[src/rtl/uart_pkg.sv]
// Constants shared by the UART command arbiter and the UART controller:
// default widths, the write-flag bit position and the arbiter FSM state codes.
package uart_pkg;

    localparam int unsigned UART_CMD_WIDTH  = 16;
    localparam int unsigned UART_READ_WIDTH = 8;
    localparam int unsigned CMD_WR_BIT      = UART_CMD_WIDTH - 1;

    localparam logic [1:0] IDLE      = 2'd0;
    localparam logic [1:0] ISSUE     = 2'd1;
    localparam logic [1:0] WAIT_DONE = 2'd2;
    localparam logic [1:0] RESP      = 2'd3;

endpackage

[src/rtl/uart_cmd_arbiter_if.sv]
// Requester-side and UART-side signals of the shared UART command arbiter.
// The arbiter takes the slave modport; the system/UART environment takes master.
interface uart_cmd_arbiter_if
    import uart_pkg::*;
#(
    parameter int unsigned N_REQ      = 4,
    parameter int unsigned CMD_WIDTH  = UART_CMD_WIDTH,
    parameter int unsigned READ_WIDTH = UART_READ_WIDTH
);
    localparam int unsigned ID_W = $clog2(N_REQ);

    logic [N_REQ*CMD_WIDTH-1:0] req_cmd;
    logic [N_REQ-1:0]           req_vld;
    logic [N_REQ-1:0]           req_rdy;
    logic [N_REQ-1:0]           rsp_vld;
    logic [READ_WIDTH-1:0]      rsp_data;
    logic                       rsp_err;
    logic [CMD_WIDTH-1:0]       uart_cmd;
    logic                       uart_cmd_vld;
    logic                       uart_cmd_rdy;
    logic                       uart_read_rdy;
    logic [READ_WIDTH-1:0]      uart_read_data;
    logic                       busy;
    logic [ID_W-1:0]            grant_id;

    modport master (
        output req_cmd, req_vld, uart_cmd_rdy, uart_read_rdy, uart_read_data,
        input  req_rdy, rsp_vld, rsp_data, rsp_err, uart_cmd, uart_cmd_vld, busy, grant_id
    );

    modport slave (
        input  req_cmd, req_vld, uart_cmd_rdy, uart_read_rdy, uart_read_data,
        output req_rdy, rsp_vld, rsp_data, rsp_err, uart_cmd, uart_cmd_vld, busy, grant_id
    );

endinterface

[src/rtl/uart_cmd_arbiter_rr_arbiter.sv]
// Combinational round-robin picker: first requester after i_last, wrapping.
module rr_arbiter
    import uart_pkg::*;
#(
    parameter  int unsigned N  = 4,
    localparam int unsigned IW = $clog2(N)
) (
    input  logic [N-1:0]  i_req,
    input  logic [IW-1:0] i_last,
    output logic [N-1:0]  o_gnt_onehot_c,
    output logic [IW-1:0] o_gnt_idx_c
);

    logic          w_found;
    logic [IW-1:0] w_idx;

    always_comb begin
        o_gnt_onehot_c = '0;
        o_gnt_idx_c    = '0;
        w_found        = 1'b0;
        w_idx          = '0;
        for (int k = 1; k <= int'(N); k++) begin
            w_idx = IW'((int'(i_last) + k) % int'(N));
            if (!w_found && i_req[w_idx]) begin
                w_found                = 1'b1;
                o_gnt_idx_c            = w_idx;
                o_gnt_onehot_c[w_idx]  = 1'b1;
            end
        end
    end

endmodule

[src/rtl/uart_cmd_arbiter.sv]
// Shares one UART command controller among N_REQ requesters: round-robin grant,
// command issue, completion/timeout tracking and response routing.
module uart_cmd_arbiter
    import uart_pkg::*;
#(
    parameter int unsigned N_REQ      = 4,
    parameter int unsigned CMD_WIDTH  = UART_CMD_WIDTH,
    parameter int unsigned READ_WIDTH = UART_READ_WIDTH,
    parameter int unsigned TIMEOUT    = 60000
) (
    input  logic              clk,
    input  logic              rst_n,
    uart_cmd_arbiter_if.slave bus
);

    localparam int unsigned ID_W   = $clog2(N_REQ);
    localparam int unsigned CNT_W  = $clog2(TIMEOUT + 1);
    localparam int unsigned WR_BIT = CMD_WIDTH - 1;
    localparam logic [N_REQ-1:0] ONE_HOT0 = N_REQ'(1);

    logic [1:0]            r_state,     w_state_nxt;
    logic [ID_W-1:0]       r_last,      w_last_nxt;
    logic [ID_W-1:0]       r_grant_id,  w_grant_id_nxt;
    logic [CMD_WIDTH-1:0]  r_cmd_q,     w_cmd_q_nxt;
    logic                  r_cmd_vld,   w_cmd_vld_nxt;
    logic                  r_busy,      w_busy_nxt;
    logic [CNT_W-1:0]      r_cnt,       w_cnt_nxt;
    logic                  r_seen_busy, w_seen_busy_nxt;
    logic [N_REQ-1:0]      r_rsp_vld,   w_rsp_vld_nxt;
    logic [READ_WIDTH-1:0] r_rsp_data,  w_rsp_data_nxt;
    logic                  r_rsp_err,   w_rsp_err_nxt;

    logic [N_REQ-1:0]      w_gnt_onehot;
    logic [ID_W-1:0]       w_gnt_idx;
    logic [CMD_WIDTH-1:0]  w_cmd_arr [N_REQ];
    logic                  w_done_rd;
    logic                  w_done_wr;
    logic                  w_timeout;

    rr_arbiter #(.N(N_REQ)) u_rr (
        .i_req          (bus.req_vld),
        .i_last         (r_last),
        .o_gnt_onehot_c (w_gnt_onehot),
        .o_gnt_idx_c    (w_gnt_idx)
    );

    for (genvar g = 0; g < int'(N_REQ); g++) begin : g_slice
        assign w_cmd_arr[g] = bus.req_cmd[g*CMD_WIDTH +: CMD_WIDTH];
    end

    // A write completes once the UART has been seen busy and returns to ready.
    assign w_done_rd = !r_cmd_q[WR_BIT] && bus.uart_read_rdy;
    assign w_done_wr =  r_cmd_q[WR_BIT] && r_seen_busy && bus.uart_cmd_rdy;
    assign w_timeout = (r_cnt >= CNT_W'(TIMEOUT - 1));

    always_ff @(posedge clk or negedge rst_n) begin
        if (!rst_n) begin
            r_state     <= IDLE;
            r_last      <= ID_W'(N_REQ - 1);
            r_grant_id  <= '0;
            r_cmd_q     <= '0;
            r_cmd_vld   <= 1'b0;
            r_busy      <= 1'b0;
            r_cnt       <= '0;
            r_seen_busy <= 1'b0;
            r_rsp_vld   <= '0;
            r_rsp_data  <= '0;
            r_rsp_err   <= 1'b0;
        end else begin
            r_state     <= w_state_nxt;
            r_last      <= w_last_nxt;
            r_grant_id  <= w_grant_id_nxt;
            r_cmd_q     <= w_cmd_q_nxt;
            r_cmd_vld   <= w_cmd_vld_nxt;
            r_busy      <= w_busy_nxt;
            r_cnt       <= w_cnt_nxt;
            r_seen_busy <= w_seen_busy_nxt;
            r_rsp_vld   <= w_rsp_vld_nxt;
            r_rsp_data  <= w_rsp_data_nxt;
            r_rsp_err   <= w_rsp_err_nxt;
        end
    end

    always_comb begin
        w_state_nxt     = r_state;
        w_last_nxt      = r_last;
        w_grant_id_nxt  = r_grant_id;
        w_cmd_q_nxt     = r_cmd_q;
        w_cnt_nxt       = r_cnt;
        w_seen_busy_nxt = r_seen_busy;
        w_rsp_vld_nxt   = '0;
        w_rsp_data_nxt  = r_rsp_data;
        w_rsp_err_nxt   = r_rsp_err;
        case (r_state)
            IDLE: begin
                if (|bus.req_vld) begin
                    w_state_nxt    = ISSUE;
                    w_cmd_q_nxt    = w_cmd_arr[w_gnt_idx];
                    w_grant_id_nxt = w_gnt_idx;
                    w_last_nxt     = w_gnt_idx;
                end
            end
            ISSUE: begin
                if (r_cmd_vld && bus.uart_cmd_rdy) begin
                    w_state_nxt     = WAIT_DONE;
                    w_cnt_nxt       = '0;
                    w_seen_busy_nxt = 1'b0;
                end
            end
            WAIT_DONE: begin
                if (r_cnt != CNT_W'(TIMEOUT)) w_cnt_nxt = r_cnt + CNT_W'(1);
                if (!bus.uart_cmd_rdy) w_seen_busy_nxt = 1'b1;
                // Completion takes priority over a timeout in the same cycle.
                if (w_done_rd || w_done_wr || w_timeout) begin
                    w_state_nxt    = RESP;
                    w_rsp_vld_nxt  = ONE_HOT0 << r_grant_id;
                    w_rsp_data_nxt = w_done_rd ? bus.uart_read_data : '0;
                    w_rsp_err_nxt  = !(w_done_rd || w_done_wr);
                end
            end
            RESP:    w_state_nxt = IDLE;
            default: w_state_nxt = IDLE;
        endcase
        w_cmd_vld_nxt = (w_state_nxt == ISSUE);
        w_busy_nxt    = (w_state_nxt != IDLE);
    end

    assign bus.req_rdy      = (rst_n && r_state == IDLE) ? w_gnt_onehot : '0;
    assign bus.rsp_vld      = r_rsp_vld;
    assign bus.rsp_data     = r_rsp_data;
    assign bus.rsp_err      = r_rsp_err;
    assign bus.uart_cmd     = r_cmd_q;
    assign bus.uart_cmd_vld = r_cmd_vld;
    assign bus.busy         = r_busy;
    assign bus.grant_id     = r_grant_id;

endmodule
[src/flat_wrapper.sv]
// flat-port wrapper written by rule: the top's interface ports become plain ports
module uart_cmd_arbiter_flat import uart_pkg::*;
#(
    parameter int unsigned N_REQ      = 4,
    parameter int unsigned CMD_WIDTH  = UART_CMD_WIDTH,
    parameter int unsigned READ_WIDTH = UART_READ_WIDTH,
    parameter int unsigned TIMEOUT    = 60000
)
  (clk, rst_n, bus_req_cmd, bus_req_vld, bus_uart_cmd_rdy, bus_uart_read_rdy, bus_uart_read_data, bus_req_rdy, bus_rsp_vld, bus_rsp_data, bus_rsp_err, bus_uart_cmd, bus_uart_cmd_vld, bus_busy, bus_grant_id);
  uart_cmd_arbiter_if #(.N_REQ(N_REQ), .CMD_WIDTH(CMD_WIDTH), .READ_WIDTH(READ_WIDTH)) bus_i ();
  input  logic clk;
  input  logic rst_n;
  input wire logic [$bits(bus_i.req_cmd)-1:0] bus_req_cmd;
  input wire logic [$bits(bus_i.req_vld)-1:0] bus_req_vld;
  input wire logic [$bits(bus_i.uart_cmd_rdy)-1:0] bus_uart_cmd_rdy;
  input wire logic [$bits(bus_i.uart_read_rdy)-1:0] bus_uart_read_rdy;
  input wire logic [$bits(bus_i.uart_read_data)-1:0] bus_uart_read_data;
  output wire logic [$bits(bus_i.req_rdy)-1:0] bus_req_rdy;
  output wire logic [$bits(bus_i.rsp_vld)-1:0] bus_rsp_vld;
  output wire logic [$bits(bus_i.rsp_data)-1:0] bus_rsp_data;
  output wire logic [$bits(bus_i.rsp_err)-1:0] bus_rsp_err;
  output wire logic [$bits(bus_i.uart_cmd)-1:0] bus_uart_cmd;
  output wire logic [$bits(bus_i.uart_cmd_vld)-1:0] bus_uart_cmd_vld;
  output wire logic [$bits(bus_i.busy)-1:0] bus_busy;
  output wire logic [$bits(bus_i.grant_id)-1:0] bus_grant_id;
  assign bus_i.req_cmd = bus_req_cmd;
  assign bus_i.req_vld = bus_req_vld;
  assign bus_i.uart_cmd_rdy = bus_uart_cmd_rdy;
  assign bus_i.uart_read_rdy = bus_uart_read_rdy;
  assign bus_i.uart_read_data = bus_uart_read_data;
  assign bus_req_rdy = bus_i.req_rdy;
  assign bus_rsp_vld = bus_i.rsp_vld;
  assign bus_rsp_data = bus_i.rsp_data;
  assign bus_rsp_err = bus_i.rsp_err;
  assign bus_uart_cmd = bus_i.uart_cmd;
  assign bus_uart_cmd_vld = bus_i.uart_cmd_vld;
  assign bus_busy = bus_i.busy;
  assign bus_grant_id = bus_i.grant_id;
  uart_cmd_arbiter #(.N_REQ(N_REQ), .CMD_WIDTH(CMD_WIDTH), .READ_WIDTH(READ_WIDTH), .TIMEOUT(TIMEOUT)) u_core (.clk(clk), .rst_n(rst_n), .bus(bus_i));
endmodule
[config.mk]
export PLATFORM = ihp-sg13g2
export DESIGN_NAME = uart_cmd_arbiter_flat
export DESIGN_NICKNAME = d
export VERILOG_FILES = /design/src/rtl/uart_pkg.sv /design/src/rtl/uart_cmd_arbiter_if.sv /design/src/rtl/uart_cmd_arbiter_rr_arbiter.sv /design/src/rtl/uart_cmd_arbiter.sv /design/src/flat_wrapper.sv
export SDC_FILE = /design/constraint.sdc
export NUM_CORES = 1
export LEC_CHECK = 0
export BUFFER_PORTS_ARGS = -buffer_cell sg13g2_buf_2
export CAP_MARGIN = 10
export CORE_MARGIN = 24
export CORE_UTILIZATION = 42
export CTS_CLUSTER_SIZE = 5
export DETAILED_ROUTE_END_ITERATION = 12
export PLACE_DENSITY = 0.69
export SYNTH_ARGS = -nofsm -noshare
export SYNTH_HDL_FRONTEND = slang
export SYNTH_SLANG_ARGS = --single-unit
[constraint.sdc]
create_clock -name clk -period 1.8 [get_ports clk]
set_input_delay 0 -clock clk [delete_from_list [all_inputs] [get_ports clk]]
set_output_delay 0 -clock clk [all_outputs]
set_load 0.05 [all_outputs]
After elaboration in Yosys (flattened, before gate mapping)
Index checks and enable logic that the tools add are counted.
{ "totals": {"ff_bits": 54, "input_bits": 80, "out_inout_bits": 37, "wordCells": 110} }
{ "op_classes": {"add_sub_neg": 5, "order_cmp": 10, "eq_ne": 8, "shift": 1, "n_mux": 44, "n_bitwise": 4, "reduce_logical": 27} }
{ "op_table": {"columns": ["op", "count"], "rows": [
  ["2-to-1 mux 16 bit", 4],
  ["binary-select mux 16 bit (select 2 bit)", 1],
  ["one-hot mux 16 bit (2 select lines)", 1],
  ["2-to-1 mux 4 bit", 7],
  ["adder 16 x 1 -> 16 bit (second input constant)", 1],
  [">= comparator 16 bit (second input constant)", 1],
  ["!= test 16 bit (second input constant)", 1],
  ["2-to-1 mux 2 bit", 7],
  ["2-to-1 mux 1 bit", 13],
  ["logical AND 1 bit", 12],
  ["less-than comparator 2 x 3 -> 1 bit (second input constant)", 4],
  ["OR 4 bit", 3],
  ["binary-select mux 1 bit (select 2 bit)", 4],
  ["demux 1 bit (select 2 bit)", 4],
  [">= comparator 2 x 1 -> 1 bit (second input constant)", 4],
  ["2-to-1 mux 8 bit", 1],
  ["one-hot mux 2 bit (4 select lines)", 1],
  ["AND reduction 3 bit", 2],
  ["logical NOT 1 bit", 5],
  ["adder 2 x 1 -> 2 bit (second input constant)", 2],
  ["adder 2 bit (second input constant)", 2],
  ["== test 2 x 1 -> 1 bit (second input constant)", 2],
  ["== test 2 bit (second input constant)", 2],
  ["!= test 2 x 1 -> 1 bit (second input constant)", 2],
  ["other kinds (10)", 13]
]} }

Longest topological paths before layout
Gate-level depths: netlist of the first run.
{ "logic_depth": {"word_depth": 17, "mapped_depth": 10, "ltp_nobuf": 5} }

Cells and area by module
Synthesis of the first run repeated with hierarchy kept, for this count alone.
{ "unflattened": {"cells_unflattened": 266, "area_unflattened_um2": 5325.2} }
{ "by_module_without_submodules": {"columns": ["mod", "n_inst", "cells_each", "area_each_um2", "seq_area_each_um2"], "rows": [
  ["uart_cmd_arbiter", 1, 229, 4995.0, 2645.4],
  ["rr_arbiter", 1, 37, 330.2, 0.0]
]} }

Least setup slack after synthesis of the first run
No wires, ideal clock.
{ "synth_timing": {"kind": "reg-to-output", "startpoint": "register u_core.r_last[1]", "endpoint": "output bus_req_rdy[2]", "arrival_ns": 1.248, "t_required_ns": 1.800, "slack_ns": 0.552, "path_stages_with_launch": 6, "path_buffers": 3, "path_cell_list": "dfrbpq_1 > buf_2 > buf_2 > buf_1 > o21ai_1 > nor4_1"} }
{ "synth_via": {"elab_chain_len": 14, "elab_cells_between_ends": 49, "cone_classes": "add/sub (4); order compare (8); mux (24); bitwise (3); reduce/logical (10)"} }
{ "synth_lines": {"columns": ["item", "line_no", "rtl"], "rows": [
  ["from (decl)", "uart_cmd_arbiter.sv:22", "logic [ID_W-1:0] r_last, w_last_nxt;"],
  ["from (signal assigned)", "uart_cmd_arbiter.sv:59", "r_last <= ID_W'(N_REQ - 1);"],
  ["from (signal assigned)", "uart_cmd_arbiter.sv:71", "r_last <= w_last_nxt;"],
  ["parallel branches: the longest is 12 deep, another holds less-than comparator 2 x 3 -> 1 bit", null, null],
  ["2-to-1 mux 4 bit (*)", "uart_cmd_arbiter_rr_arbiter.sv:24", "if (!w_found && i_req[w_idx]) begin"],
  ["2-to-1 mux 4 bit (*)", "uart_cmd_arbiter.sv:128", "assign bus.req_rdy = (rst_n && r_state == IDLE) ? w_gnt_onehot : '0;"],
  ["to (decl)", "flat_wrapper.sv:18", "output wire logic [$bits(bus_i.req_rdy)-1:0] bus_req_rdy;"]
]} }
Mark *: on every way between the ends. The select of a mux whose other input is x is not followed.

Final worst setup path of the first run
{ "layout_timing": {"startpoint": "register u_core.r_last[0]", "endpoint": "register u_core.r_cmd_q[5] (netlist: u_core.bus.uart_cmd[5])"} }
{ "layout_via": {"elab_chain_len": 17, "elab_cells_between_ends": 29, "cone_classes": "add/sub (4); mux (18); bitwise (1); reduce/logical (6)"} }
{ "layout_lines": {"columns": ["item", "line_no", "rtl"], "rows": [
  ["adder 2 x 1 -> 2 bit", "uart_cmd_arbiter_rr_arbiter.sv:23", "w_idx = IW'((int'(i_last) + k) % int'(N));"],
  ["binary-select mux 1 bit (select 2 bit)", "uart_cmd_arbiter_rr_arbiter.sv:24", null],
  ["2-to-1 mux 1 bit (not written as such)", "uart_cmd_arbiter_rr_arbiter.sv:24", null],
  ["2-to-1 mux 1 bit", "uart_cmd_arbiter_rr_arbiter.sv:24", null],
  ["logical NOT 1 bit", "uart_cmd_arbiter_rr_arbiter.sv:24", null],
  ["logical AND 1 bit", "uart_cmd_arbiter_rr_arbiter.sv:24", null],
  ["2-to-1 mux 1 bit", "uart_cmd_arbiter_rr_arbiter.sv:24", null],
  ["logical NOT 1 bit", "uart_cmd_arbiter_rr_arbiter.sv:24", null],
  ["logical AND 1 bit", "uart_cmd_arbiter_rr_arbiter.sv:24", null],
  ["2-to-1 mux 1 bit", "uart_cmd_arbiter_rr_arbiter.sv:24", null],
  ["logical NOT 1 bit", "uart_cmd_arbiter_rr_arbiter.sv:24", null],
  ["logical AND 1 bit", "uart_cmd_arbiter_rr_arbiter.sv:24", null],
  ["2-to-1 mux 2 bit (*)", "uart_cmd_arbiter_rr_arbiter.sv:24", null],
  ["NOT 2 -> 3 bit (not written as such) (*)", "uart_cmd_arbiter.sv:98", "w_cmd_q_nxt = w_cmd_arr[w_gnt_idx];"],
  ["binary-select mux 16 bit (select 2 bit) (*)", "uart_cmd_arbiter.sv:98", null],
  ["2-to-1 mux 16 bit (not written as such) (*) (2 in series)", "uart_cmd_arbiter.sv:98", null],
  ["to (signal assigned)", "uart_cmd_arbiter.sv:73", "r_cmd_q <= w_cmd_q_nxt;"],
  ["to (decl)", "uart_cmd_arbiter.sv:24", "logic [CMD_WIDTH-1:0] r_cmd_q, w_cmd_q_nxt;"]
]} }
Every way passes the cells marked *; elsewhere a longest branch is shown, timed or not. The select of a mux whose other input is x is not followed.
A chain may end at the register's enable or synchronous reset.

==> flow_summary.yaml, run 1 <==
run_status:
  status: "finished clean"
detailed_routing:
  vias_per_cell: 6.15
  drt_iter0_markers: 430
  wl_per_instance_um: 26.8
  drt_pass1_iterations: 4
  final_antenna_net_count: 0
  num_vias: 3950
  detail_route.drc_violations: 0
  drt_wl_total_um: 17200
cts:
  clkSlewWorstSetupHoldPaths_ns: 0.05
  clock_sink_count: 54
  cts.hold.buffers_added: 18
  tritoncts.num_buffers: 9
  cts-htree-levels: 3
  post-cts-setup-buffers: 0
  clock_tree.buffer_depth: 2
  cts_resized: 0
  tritoncts: "done"
  clk_latency_ns: 0.23
  cts.root.buffer_cell: "buf_4"
sta:
  timing.max_slew.rel_slack_pct: 78.9
  final_hold_viol_count: 0
  pins_over_their_fanout_limit: 0
  ratio_of_final_minimum_period_to_clock_period_pct: 87.6
  rsz0062_at_grt: "no"
  clock_skew_ns: 0.00441
  tightest_slew_ns: 0.530
  tns_ns: 0
  finalWorstPathRequiredPeriod_ns: 1.58
  setup_violations: 0
  final_max_slew_viol_count: 0
  fmax_mhz: 634
synth:
  synth.most_common_cell: "o21ai_1"
  ys.flop_type: "dfrbpq_1"
  post_synthesis_register_bit_count: 54
  synth.avg_cell_area_um2: 14.4
  synth_comb_area_leader: "simple AND/OR/NAND/NOR gates"
  mappedNetlistArea_um2: 6950
  synth.yosys.seq_area_share_pct: 38.1
  post_synth_and_or_nand_nor_area_fraction_pct: 33.3
  yosysWarningCount: 1
  synth.top_cell.area_share_pct: 38.1
  muxShareOfSynthArea_pct: 0.522
  top_cells_by_instance_count_after_synthesis: "74 x o21ai_1, 54 x dfrbpq_1, 44 x and2_1, 41 x nand3_1, 39 x nand4_1"
  synth_area_leaders: "dfrbpq_1 38%, o21ai_1 9.7%, nand4_1 6.1%"
  post_synth_net_total: 564
  synthesis.instances: 484
  yosysUniqueCellTypes: 30
  share_of_the_synthesized_netlist_area_taken_by_xor_and_xnor_gates_pct: 2.93
  synth_compound_gate_area_share_pct: 15.1
  post-synth-top-area-cell: "dfrbpq_1"
critical_path:
  highest_cell_delay_on_the_worst_timing_path_ns: 0.28
  timing.critical_path.to: "u_core.bus.uart_cmd[5]"
  critPathKind: "reg2reg"
  crit_path_start: "u_core.r_last[0]"
  reg2reg_to: "u_core.bus.uart_cmd[5]"
  cpMaxStageDelayCell: "a22oi_1"
  timing.critical_path.arrival_ns: 1.67
  critical_path_peak_fanout: 8
  crit_path_frequent_cell: "buf_1"
  critPathRequiredTime_ns: 1.89
  reg2regPathDepth: 7
  regToRegSetupSlack_ns: 0.22
  end_kind: "register"
  startpoint_type: "register"
  worst_r2r_startpoint: "u_core.r_last[0]"
  timing.critical_path.cells: "and2_1, or3_1, a22oi_1, buf_1, buf_1, nand3b_1, nand4_1"
final_layout:
  n_antenna_cell: 0
  final_net_count: 722
  areaGrowthSynthToFinish_pct: 18.8
  post_route_cells_drive_above_1_share_pct: 20.7
  finalInstanceArea_um2: 8250
  post-route-util_pct: 51.6
global_routing:
  grt_start_max_net_pins: 9
  number_of_global_route_vias_before_repair: 4018
  global_route_wire_length_before_repair_um: 26800
  grt_use_total_pct: 7.55
  globalRoute.totalOverflow: 0
  grt_antenna_before_repair: 0
place:
  detailed_place.area_um2: 7820
  dp.final_hpwl_um: 14200
  routabilityCongestion: 0.597
  port-buffer-count: 116
die:
  fp.dieArea_um2: 31200
  taps: 0
  ioPinCount: 117
  starting_density_of_the_core_pct: 43.4
  core_area_um2: 16000
  die_span_x_um: 177
  die-height_um: 177
  num_rows: 33
pwr:
  p_total_mw: 5.04
  powerDensity_nw_per_um2: 611
  ir_drop_mv: 10.4
  p_leak_nw: 529
min_path:
  hp-start: "bus_req_cmd[6]"
  worstHoldPathType: "in2reg"
flow_run:
  drv.max_cap_violation_count: 0
cell families (layout without fill, tap and decap cells):
kind of cell | Yosys count | in the layout
compound gates | 111 | 111
xor+xnor | 14 | 14
buf+inv | 57 | 215
flops | 54 | 54
mux | 2 | 2
simple gates | 246 | 246
worst max-delay path: cells and delay by family (launching register included):
kind / cells / cell delay (ns)
flops: 1 / 0.25
compound gates: 1 / 0.28
simple gates: 4 / 0.61
buf+inv: 2 / 0.30
power breakdown:
group | total, mW | switching, mW | internal (mW)
clock network | 0.425 | 0.237 | 0.188
registers | 2.33 | 0.174 | 2.16
logic | 2.28 | 1.46 | 0.820
total | 5.04 | 1.88 | 3.16
metrics by stage:
stage | hold slack, ns | std cells | setup WS (ns)
floorplan | 0.0815 | 484 | 0.552
global placement | 0.160 | 613 | 0.361
detailed placement | 0.166 | 613 | 0.259
CTS | 0.00340 | 642 | 0.242
global route | 0.00359 | 642 | 0.0592
finish | 0.0124 | 642 | 0.223
registers in the layout (all words and copies together) (netlist names):
register                 count
u_core.bus.grant_id          2
u_core.bus.rsp_vld           4
u_core.bus.rsp_data          8
u_core.bus.busy              1
u_core.r_seen_busy           1
u_core.r_last                2
u_core.r_state               2
u_core.bus.rsp_err           1
u_core.r_cnt                16
u_core.bus.uart_cmd         16
u_core.bus.uart_cmd_vld      1
worst min path at each step:
stage / end / cells after the start / slack (ns)
3_3_place_gp: u_core.r_seen_busy / 2 / 0.16
6_report: u_core.bus.uart_cmd[6] / 3 / 0.01
2_1_floorplan: u_core.r_seen_busy / 1 / 0.08
5_1_grt: u_core.bus.uart_cmd[8] / 3 / 0.004
3_5_place_dp: u_core.r_seen_busy / 2 / 0.17
4_1_cts: u_core.bus.uart_cmd[6] / 3 / 0.003
placed cells by master, fill, tap and decap left out, drive strengths merged:
cell type / n
dlygate4sd3: 18
a21oi: 24
nor2b: 22
and3: 4
nor2: 25
dfrbpq: 54
buf: 188
o21ai: 74
xnor2: 3
xor2: 11
nor3: 8
inv: 9
nor4: 5
a22oi: 2
and2: 44
mux2: 2
nand2: 28
or3: 1
nand4: 39
nand3b: 17
nand2b: 5
or2: 7
a21o: 11
nand3: 41
cell type report:
type / instances / area, um2
Multi-Input combinational cell: 373 / 3600
Timing Repair Buffer: 197 / 1830
Clock inverter: 2 / 10.9
Fill cell: 936 / 7730
Clock buffer: 9 / 131
Sequential cell: 54 / 2650
Inverter: 7 / 38.1
metal layers:
metal   global-route usage, %  up-vias  wire length, um
Metal1                      -     2047                -
Metal5                      0        -                0
Metal4                  0.116        0              558
Metal3                   11.9      108             7840
Metal2                   19.0     1795             8820
Power figures use the tool's default switching activity.
==> run 2: changes to the inputs <==
--- a/config.mk
+++ b/config.mk
@@ -7,11 +7,12 @@
 export LEC_CHECK = 0
 export BUFFER_PORTS_ARGS = -buffer_cell sg13g2_buf_2
 export CAP_MARGIN = 10
-export CORE_MARGIN = 24
 export CORE_UTILIZATION = 42
 export CTS_CLUSTER_SIZE = 5
 export DETAILED_ROUTE_END_ITERATION = 12
+export HOLD_SLACK_MARGIN = 0.1
 export PLACE_DENSITY = 0.69
+export SLEW_MARGIN = 20
 export SYNTH_ARGS = -nofsm -noshare
 export SYNTH_HDL_FRONTEND = slang
 export SYNTH_SLANG_ARGS = --single-unit
==> run 2 against run 1 <==
  * First-iteration DRC count down 37%
  * Total power up 1.3%
  * Sequential cell count unchanged
  * Clock-buffer cell count unchanged
  * Combinational power up 3%
  * Utilization up 2.8 points
  * Largest cell class unchanged
  * Largest power group is now combinational cells
==> flow_summary.yaml, run 2 (synthesized netlist as in run 1, its figures left out) <==
run_status:
  status: "finished clean"
cts:
  clock_tree.buffer_depth: 2
  clkSlewWorstSetupHoldPaths_ns: 0.05
  tritoncts: "done"
  cts.root.buffer_cell: "buf_4"
  clk_latency_ns: 0.23
  clock_sink_count: 54
  cts-htree-levels: 3
  tritoncts.num_buffers: 9
place:
  pre_cts_ws_ns: 0.253
  port-buffer-count: 116
  dp.final_hpwl_um: 13800
  routabilityCongestion: 0.599
detailed_routing:
  final_antenna_net_count: 0
  num_vias: 4133
  drt_pass1_iterations: 5
  wl_per_instance_um: 26.4
  drt_iter0_markers: 270
  detail_route.drc_violations: 0
  vias_per_cell: 6.17
  drt_wl_total_um: 17700
pwr:
  power.share.sequential_pct: 45.7
  internal_power_mw: 3.20
  powerDensity_nw_per_um2: 586
  p_leak_nw: 505
  total_switching_power_mw: 1.91
  power.clock.fraction_pct: 8.3
  p_total_mw: 5.11
  ir_drop_mv: 7.17
  swShare_pct: 37.4
  power_share_of_the_combinational_group_pct: 46.0
critical_path:
  highest_cell_delay_on_the_worst_timing_path_ns: 0.40
  timing.critical_path.cells: "buf_1, or3_1, buf_1, a21oi_1, o21ai_1, nand4_1, dlygate4sd3_1"
  reg2reg_to: "u_core.bus.uart_cmd[13]"
  regToRegSetupSlack_ns: 0.08
  timing.critical_path.arrival_ns: 1.84
  critPathKind: "reg2reg"
  cpMaxStageDelayCell: "dlygate4sd3_1"
  crit_path_frequent_cell: "buf_1"
  reg2regPathDepth: 7
  worst_r2r_startpoint: "u_core.r_last[1]"
  timing.critical_path.to: "u_core.bus.uart_cmd[13]"
  startpoint_type: "register"
  end_kind: "register"
  critical_path_peak_fanout: 8
  crit_path_start: "u_core.r_last[1]"
  critPathRequiredTime_ns: 1.92
final_layout:
  final_net_count: 750
  layout_commonest_cell: "buf_2"
  post-route-util_pct: 54.5
  fillerInstances: 928
  layout.cells.most_common_list: "117 x buf_2, 74 x o21ai_1, 61 x buf_1"
  post_route_cells_drive_above_1_share_pct: 19.6
  areaGrowthSynthToFinish_pct: 25.3
  n_antenna_cell: 0
flow_run:
  drv.max_cap_violation_count: 0
global_routing:
  global_route_wire_length_before_repair_um: 27700
  grt_start_max_net_pins: 9
  grt_antenna_before_repair: 0
  grt_use_total_pct: 9.16
  number_of_global_route_vias_before_repair: 4216
  globalRoute.totalOverflow: 0
die:
  ioPinCount: 117
  die-height_um: 164
  core_area_um2: 16000
  starting_density_of_the_core_pct: 43.4
  num_rows: 33
  die_span_x_um: 164
  taps: 0
  fp.dieArea_um2: 26800
min_path:
  worstHoldPathType: "in2reg"
  min_path_cells: 5
sta:
  ratio_of_final_minimum_period_to_clock_period_pct: 95.7
  setup_violations: 0
  fmax_mhz: 580
  finalWorstPathRequiredPeriod_ns: 1.72
  final_max_slew_viol_count: 0
  clock_skew_ns: 0.00336
  final_hold_viol_count: 0
  final.setup.worst_slack_ns: 0.0767
  timing.max_slew.rel_slack_pct: 86.7
  tightest_slew_ns: 0.334
  pins_over_their_fanout_limit: 0
run 2: changes by cell type in the layout (fill, tap and decap cells not counted), sizes merged:
cell         previous run  this run
buf                   188       187
dlygate4sd3            18        47
run 2: metal layers:
layer	wire length [um]	track usage (%)
Metal5	0	0
Metal4	1130	1.06
Metal3	7560	13.7
Metal2	8990	23.0
run 2: worst max-delay path, delay by kind of cell, from the launching register on:
kind | cells | cell delay, ns
AND/OR/NAND/NOR | 2 | 0.31
buffers and inverters | 3 | 0.75
AO/OA/AOI/OAI | 2 | 0.28
flip-flops | 1 | 0.26
run 2: area by class of cell:
type	instances	area, um2	area share [%]
inverter	7	38.1	0.438
clock buffer	9	131	1.50
timing repair buffer	225	2270	26.1
sequential	54	2650	30.4
clock inverter	2	10.9	0.125
multi-input combinational	373	3610	41.5
run 2: through the flow:
stage          hold slack, ns  cells  cell area [um2]  setup TNS, ns
2_1_floorplan          0.0815    484             6950              0
3_3_place_gp            0.163    609             7760              0
3_5_place_dp            0.173    609             7760              0
4_1_cts                 0.101    667             8670              0
5_1_grt                 0.106    670             8710        -0.0353
6_report                0.103    670             8710              0
run 2: timing repair:
action	4_1_cts	5_1_grt
setup buffers	0	3
gates resized for setup	0	2
endpoints found under the setup margin	0	1
hold endpoints to repair	30	0
hold buffers	47	0
run 2: how the worst min path moves through the flow:
stage | startpoint | endpoint
after detailed placement | bus_uart_cmd_rdy | u_core.r_seen_busy
final | bus_req_cmd[36] | u_core.bus.uart_cmd[4]
after floorplan | bus_uart_cmd_rdy | u_core.r_seen_busy
after global routing | bus_req_cmd[36] | u_core.bus.uart_cmd[4]
after CTS | bus_req_cmd[39] | u_core.bus.uart_cmd[7]
after global placement | bus_uart_cmd_rdy | u_core.r_seen_busy
run 2: power by group through the flow:
stage	clock [mW]	combinational, mW	sequential (mW)
2_1_floorplan	0	1.35	2.77
3_3_place_gp	0	2.18	2.35
3_5_place_dp	0	2.23	2.35
4_1_cts	0.445	2.31	2.33
5_1_grt	0.488	2.55	2.37
6_report	0.426	2.35	2.33
==> run 3: changes to the inputs <==
--- a/config.mk
+++ b/config.mk
@@ -11,7 +11,7 @@
 export CTS_CLUSTER_SIZE = 5
 export DETAILED_ROUTE_END_ITERATION = 12
 export HOLD_SLACK_MARGIN = 0.1
-export PLACE_DENSITY = 0.69
+export PLACE_DENSITY = 0.64
 export SLEW_MARGIN = 20
 export SYNTH_ARGS = -nofsm -noshare
 export SYNTH_HDL_FRONTEND = slang
==> run 3 against run 2 <==
  * Cell count increased by 0.15%
  * Utilization about the same
  * Combinational power is 3% higher
  * Maximum frequency increased by 3.5%
  * Hold slack better by 0.018 ns
  * Die area is the same
  * Largest power group unchanged
==> flow_summary.yaml, run 3 (synthesized netlist as in run 1, its figures left out) <==
run_status:
  status: "finished clean"
cts:
  tritoncts.num_buffers: 9
  tritoncts: "done"
  clkSlewWorstSetupHoldPaths_ns: 0.05
  cts-htree-levels: 3
  cts.root.buffer_cell: "buf_4"
  clk_latency_ns: 0.23
  clock_sink_count: 54
  clock_tree.buffer_depth: 2
min_path:
  timing.hold.worst_endpoint: "u_core.bus.uart_cmd[3]"
  min_path_cells: 5
  worstHoldPathType: "in2reg"
  hp-start: "bus_req_cmd[35]"
die:
  core_area_um2: 16000
  num_rows: 33
  starting_density_of_the_core_pct: 43.4
  fp.dieArea_um2: 26800
  die_span_x_um: 164
  ioPinCount: 117
  taps: 0
  die-height_um: 164
critical_path:
  end_kind: "register"
  critical_path_peak_fanout: 8
  worst_r2r_startpoint: "u_core.r_last[0]"
  reg2reg_to: "u_core.bus.uart_cmd[11]"
  reg2regPathDepth: 8
  critPathRequiredTime_ns: 1.92
  regToRegSetupSlack_ns: 0.14
  timing.critical_path.arrival_ns: 1.79
  critPathKind: "reg2reg"
  startpoint_type: "register"
place:
  routabilityCongestion: 0.635
  dp.final_hpwl_um: 13500
  port-buffer-count: 116
final_layout:
  post_route_cells_drive_above_1_share_pct: 21.9
  layout_commonest_cell: "buf_2"
  layout.cells.most_common_list: "133 x buf_2, 74 x o21ai_1, 53 x dfrbpq_1"
  fillerInstances: 930
  areaGrowthSynthToFinish_pct: 25.3
  n_antenna_cell: 0
  final_net_count: 751
pwr:
  internal_power_mw: 3.31
  total_switching_power_mw: 1.87
  swShare_pct: 36.1
  ir_drop_mv: 6.65
  power_share_of_the_combinational_group_pct: 46.9
  power.clock.fraction_pct: 8.3
  p_leak_nw: 506
  power.share.sequential_pct: 44.8
  powerDensity_nw_per_um2: 596
  p_total_mw: 5.19
detailed_routing:
  vias_per_cell: 6.02
  route.top_layer_used: "Metal4"
  drt_wl_total_um: 17000
  final_antenna_net_count: 0
  drt_iter0_markers: 260
  wl_metal2_um: 9180
  dr_wl_metal4_um: 673
  detail_route.drc_violations: 0
  drt_pass1_iterations: 4
  wl_per_instance_um: 25.3
  wl_metal3_um: 7120
  num_vias: 4037
global_routing:
  global_route_wire_length_before_repair_um: 26300
  grt_antenna_before_repair: 0
  globalRoute.totalOverflow: 0
  grt_start_max_net_pins: 9
  number_of_global_route_vias_before_repair: 4132
  grt_use_total_pct: 8.62
sta:
  tightest_slew_ns: 0.340
  timing.max_slew.rel_slack_pct: 86.4
  fmax_mhz: 601
  setup_violations: 0
  pins_over_their_fanout_limit: 0
  finalWorstPathRequiredPeriod_ns: 1.66
  final_max_slew_viol_count: 0
  clock_skew_ns: 0.00564
  tns_ns: 0
  final_hold_viol_count: 0
  rsz0062_at_grt: "no"
  ratio_of_final_minimum_period_to_clock_period_pct: 92.5
flow_run:
  drv.max_cap_violation_count: 0
-- run 3: cell types whose count changed in the layout (fill, tap and decap cells not counted), sizes merged --
cell	previous run	this run
dlygate4sd3	47	43
buf	187	192
-- run 3: worst max-delay path: stages (launching register included) --
cell           delay (ns)
dfrbpq_2             0.24
and2_2               0.15
or3_1                0.14
buf_1                0.15
buf_2                0.14
a21oi_1              0.08
o21ai_1              0.12
nand4_1              0.12
dlygate4sd3_1        0.41
-- run 3: how the worst max path moves through the flow --
stage / startpoint / end / slack (ns) / cells after the start
finish: u_core.r_last[0] / u_core.bus.uart_cmd[11] / 0.14 / 8
detailed placement: u_core.r_last[0] / u_core.bus.uart_cmd[14] / 0.33 / 7
global placement: u_core.r_cnt[10] / u_core.bus.rsp_data[4] / 0.40 / 6
CTS: u_core.r_last[0] / u_core.bus.uart_cmd[1] / 0.02 / 7
global route: u_core.r_state[1] / u_core.bus.uart_cmd[9] / 0.01 / 8
floorplan: u_core.r_last[1] / bus_req_rdy[2] / 0.55 / 5
-- run 3: layer usage --
metal   GRT usage [%]  up-vias
Metal2           21.8     1822
Metal5              0        -
Metal4          0.685        0
Metal1              -     2107
Metal3           13.0      108
-- run 3: area by class of cell --
class | count | area (um2) | area share [%]
repair buffers | 226 | 2270 | 26.1
flip-flops and latches | 54 | 2650 | 30.4
clock inverters | 2 | 10.9 | 0.125
multi-input cells | 373 | 3600 | 41.4
inverters | 7 | 38.1 | 0.438
clock buffers | 9 | 131 | 1.50
-- run 3: timing repair --
item | CTS | global route
endpoints found under the setup margin | 0 | 6
endpoints found under the hold margin | 33 | 0
setup buffers | 0 | 3
resized for setup | 0 | 8
hold buffers | 43 | 0
-- run 3: stage by stage --
| stage | hold slack, ns | utilization (%) | instance area (um2) | setup slack (ns) | std cells |
|---|---|---|---|---|---|
| 4_1_cts | 0.110 | 54.2 | 8660 | 0.0166 | 668 |
| 3_3_place_gp | 0.170 | 48.9 | 7820 | 0.402 | 614 |
| 5_1_grt | 0.120 | 54.4 | 8700 | 0.0112 | 671 |
| 6_report | 0.122 | 54.4 | 8700 | 0.136 | 671 |
| 2_1_floorplan | 0.0815 | - | 6950 | 0.552 | 484 |
| 3_5_place_dp | 0.173 | 48.9 | 7820 | 0.329 | 614 |
-- run 3: power by group through the flow --
stage | logic (mW) | registers [mW] | clock network, mW
global placement | 2.20 | 2.35 | 0
finish | 2.43 | 2.33 | 0.430
CTS | 2.40 | 2.33 | 0.444
detailed placement | 2.24 | 2.35 | 0
global route | 2.64 | 2.36 | 0.487
floorplan | 1.35 | 2.77 | 0
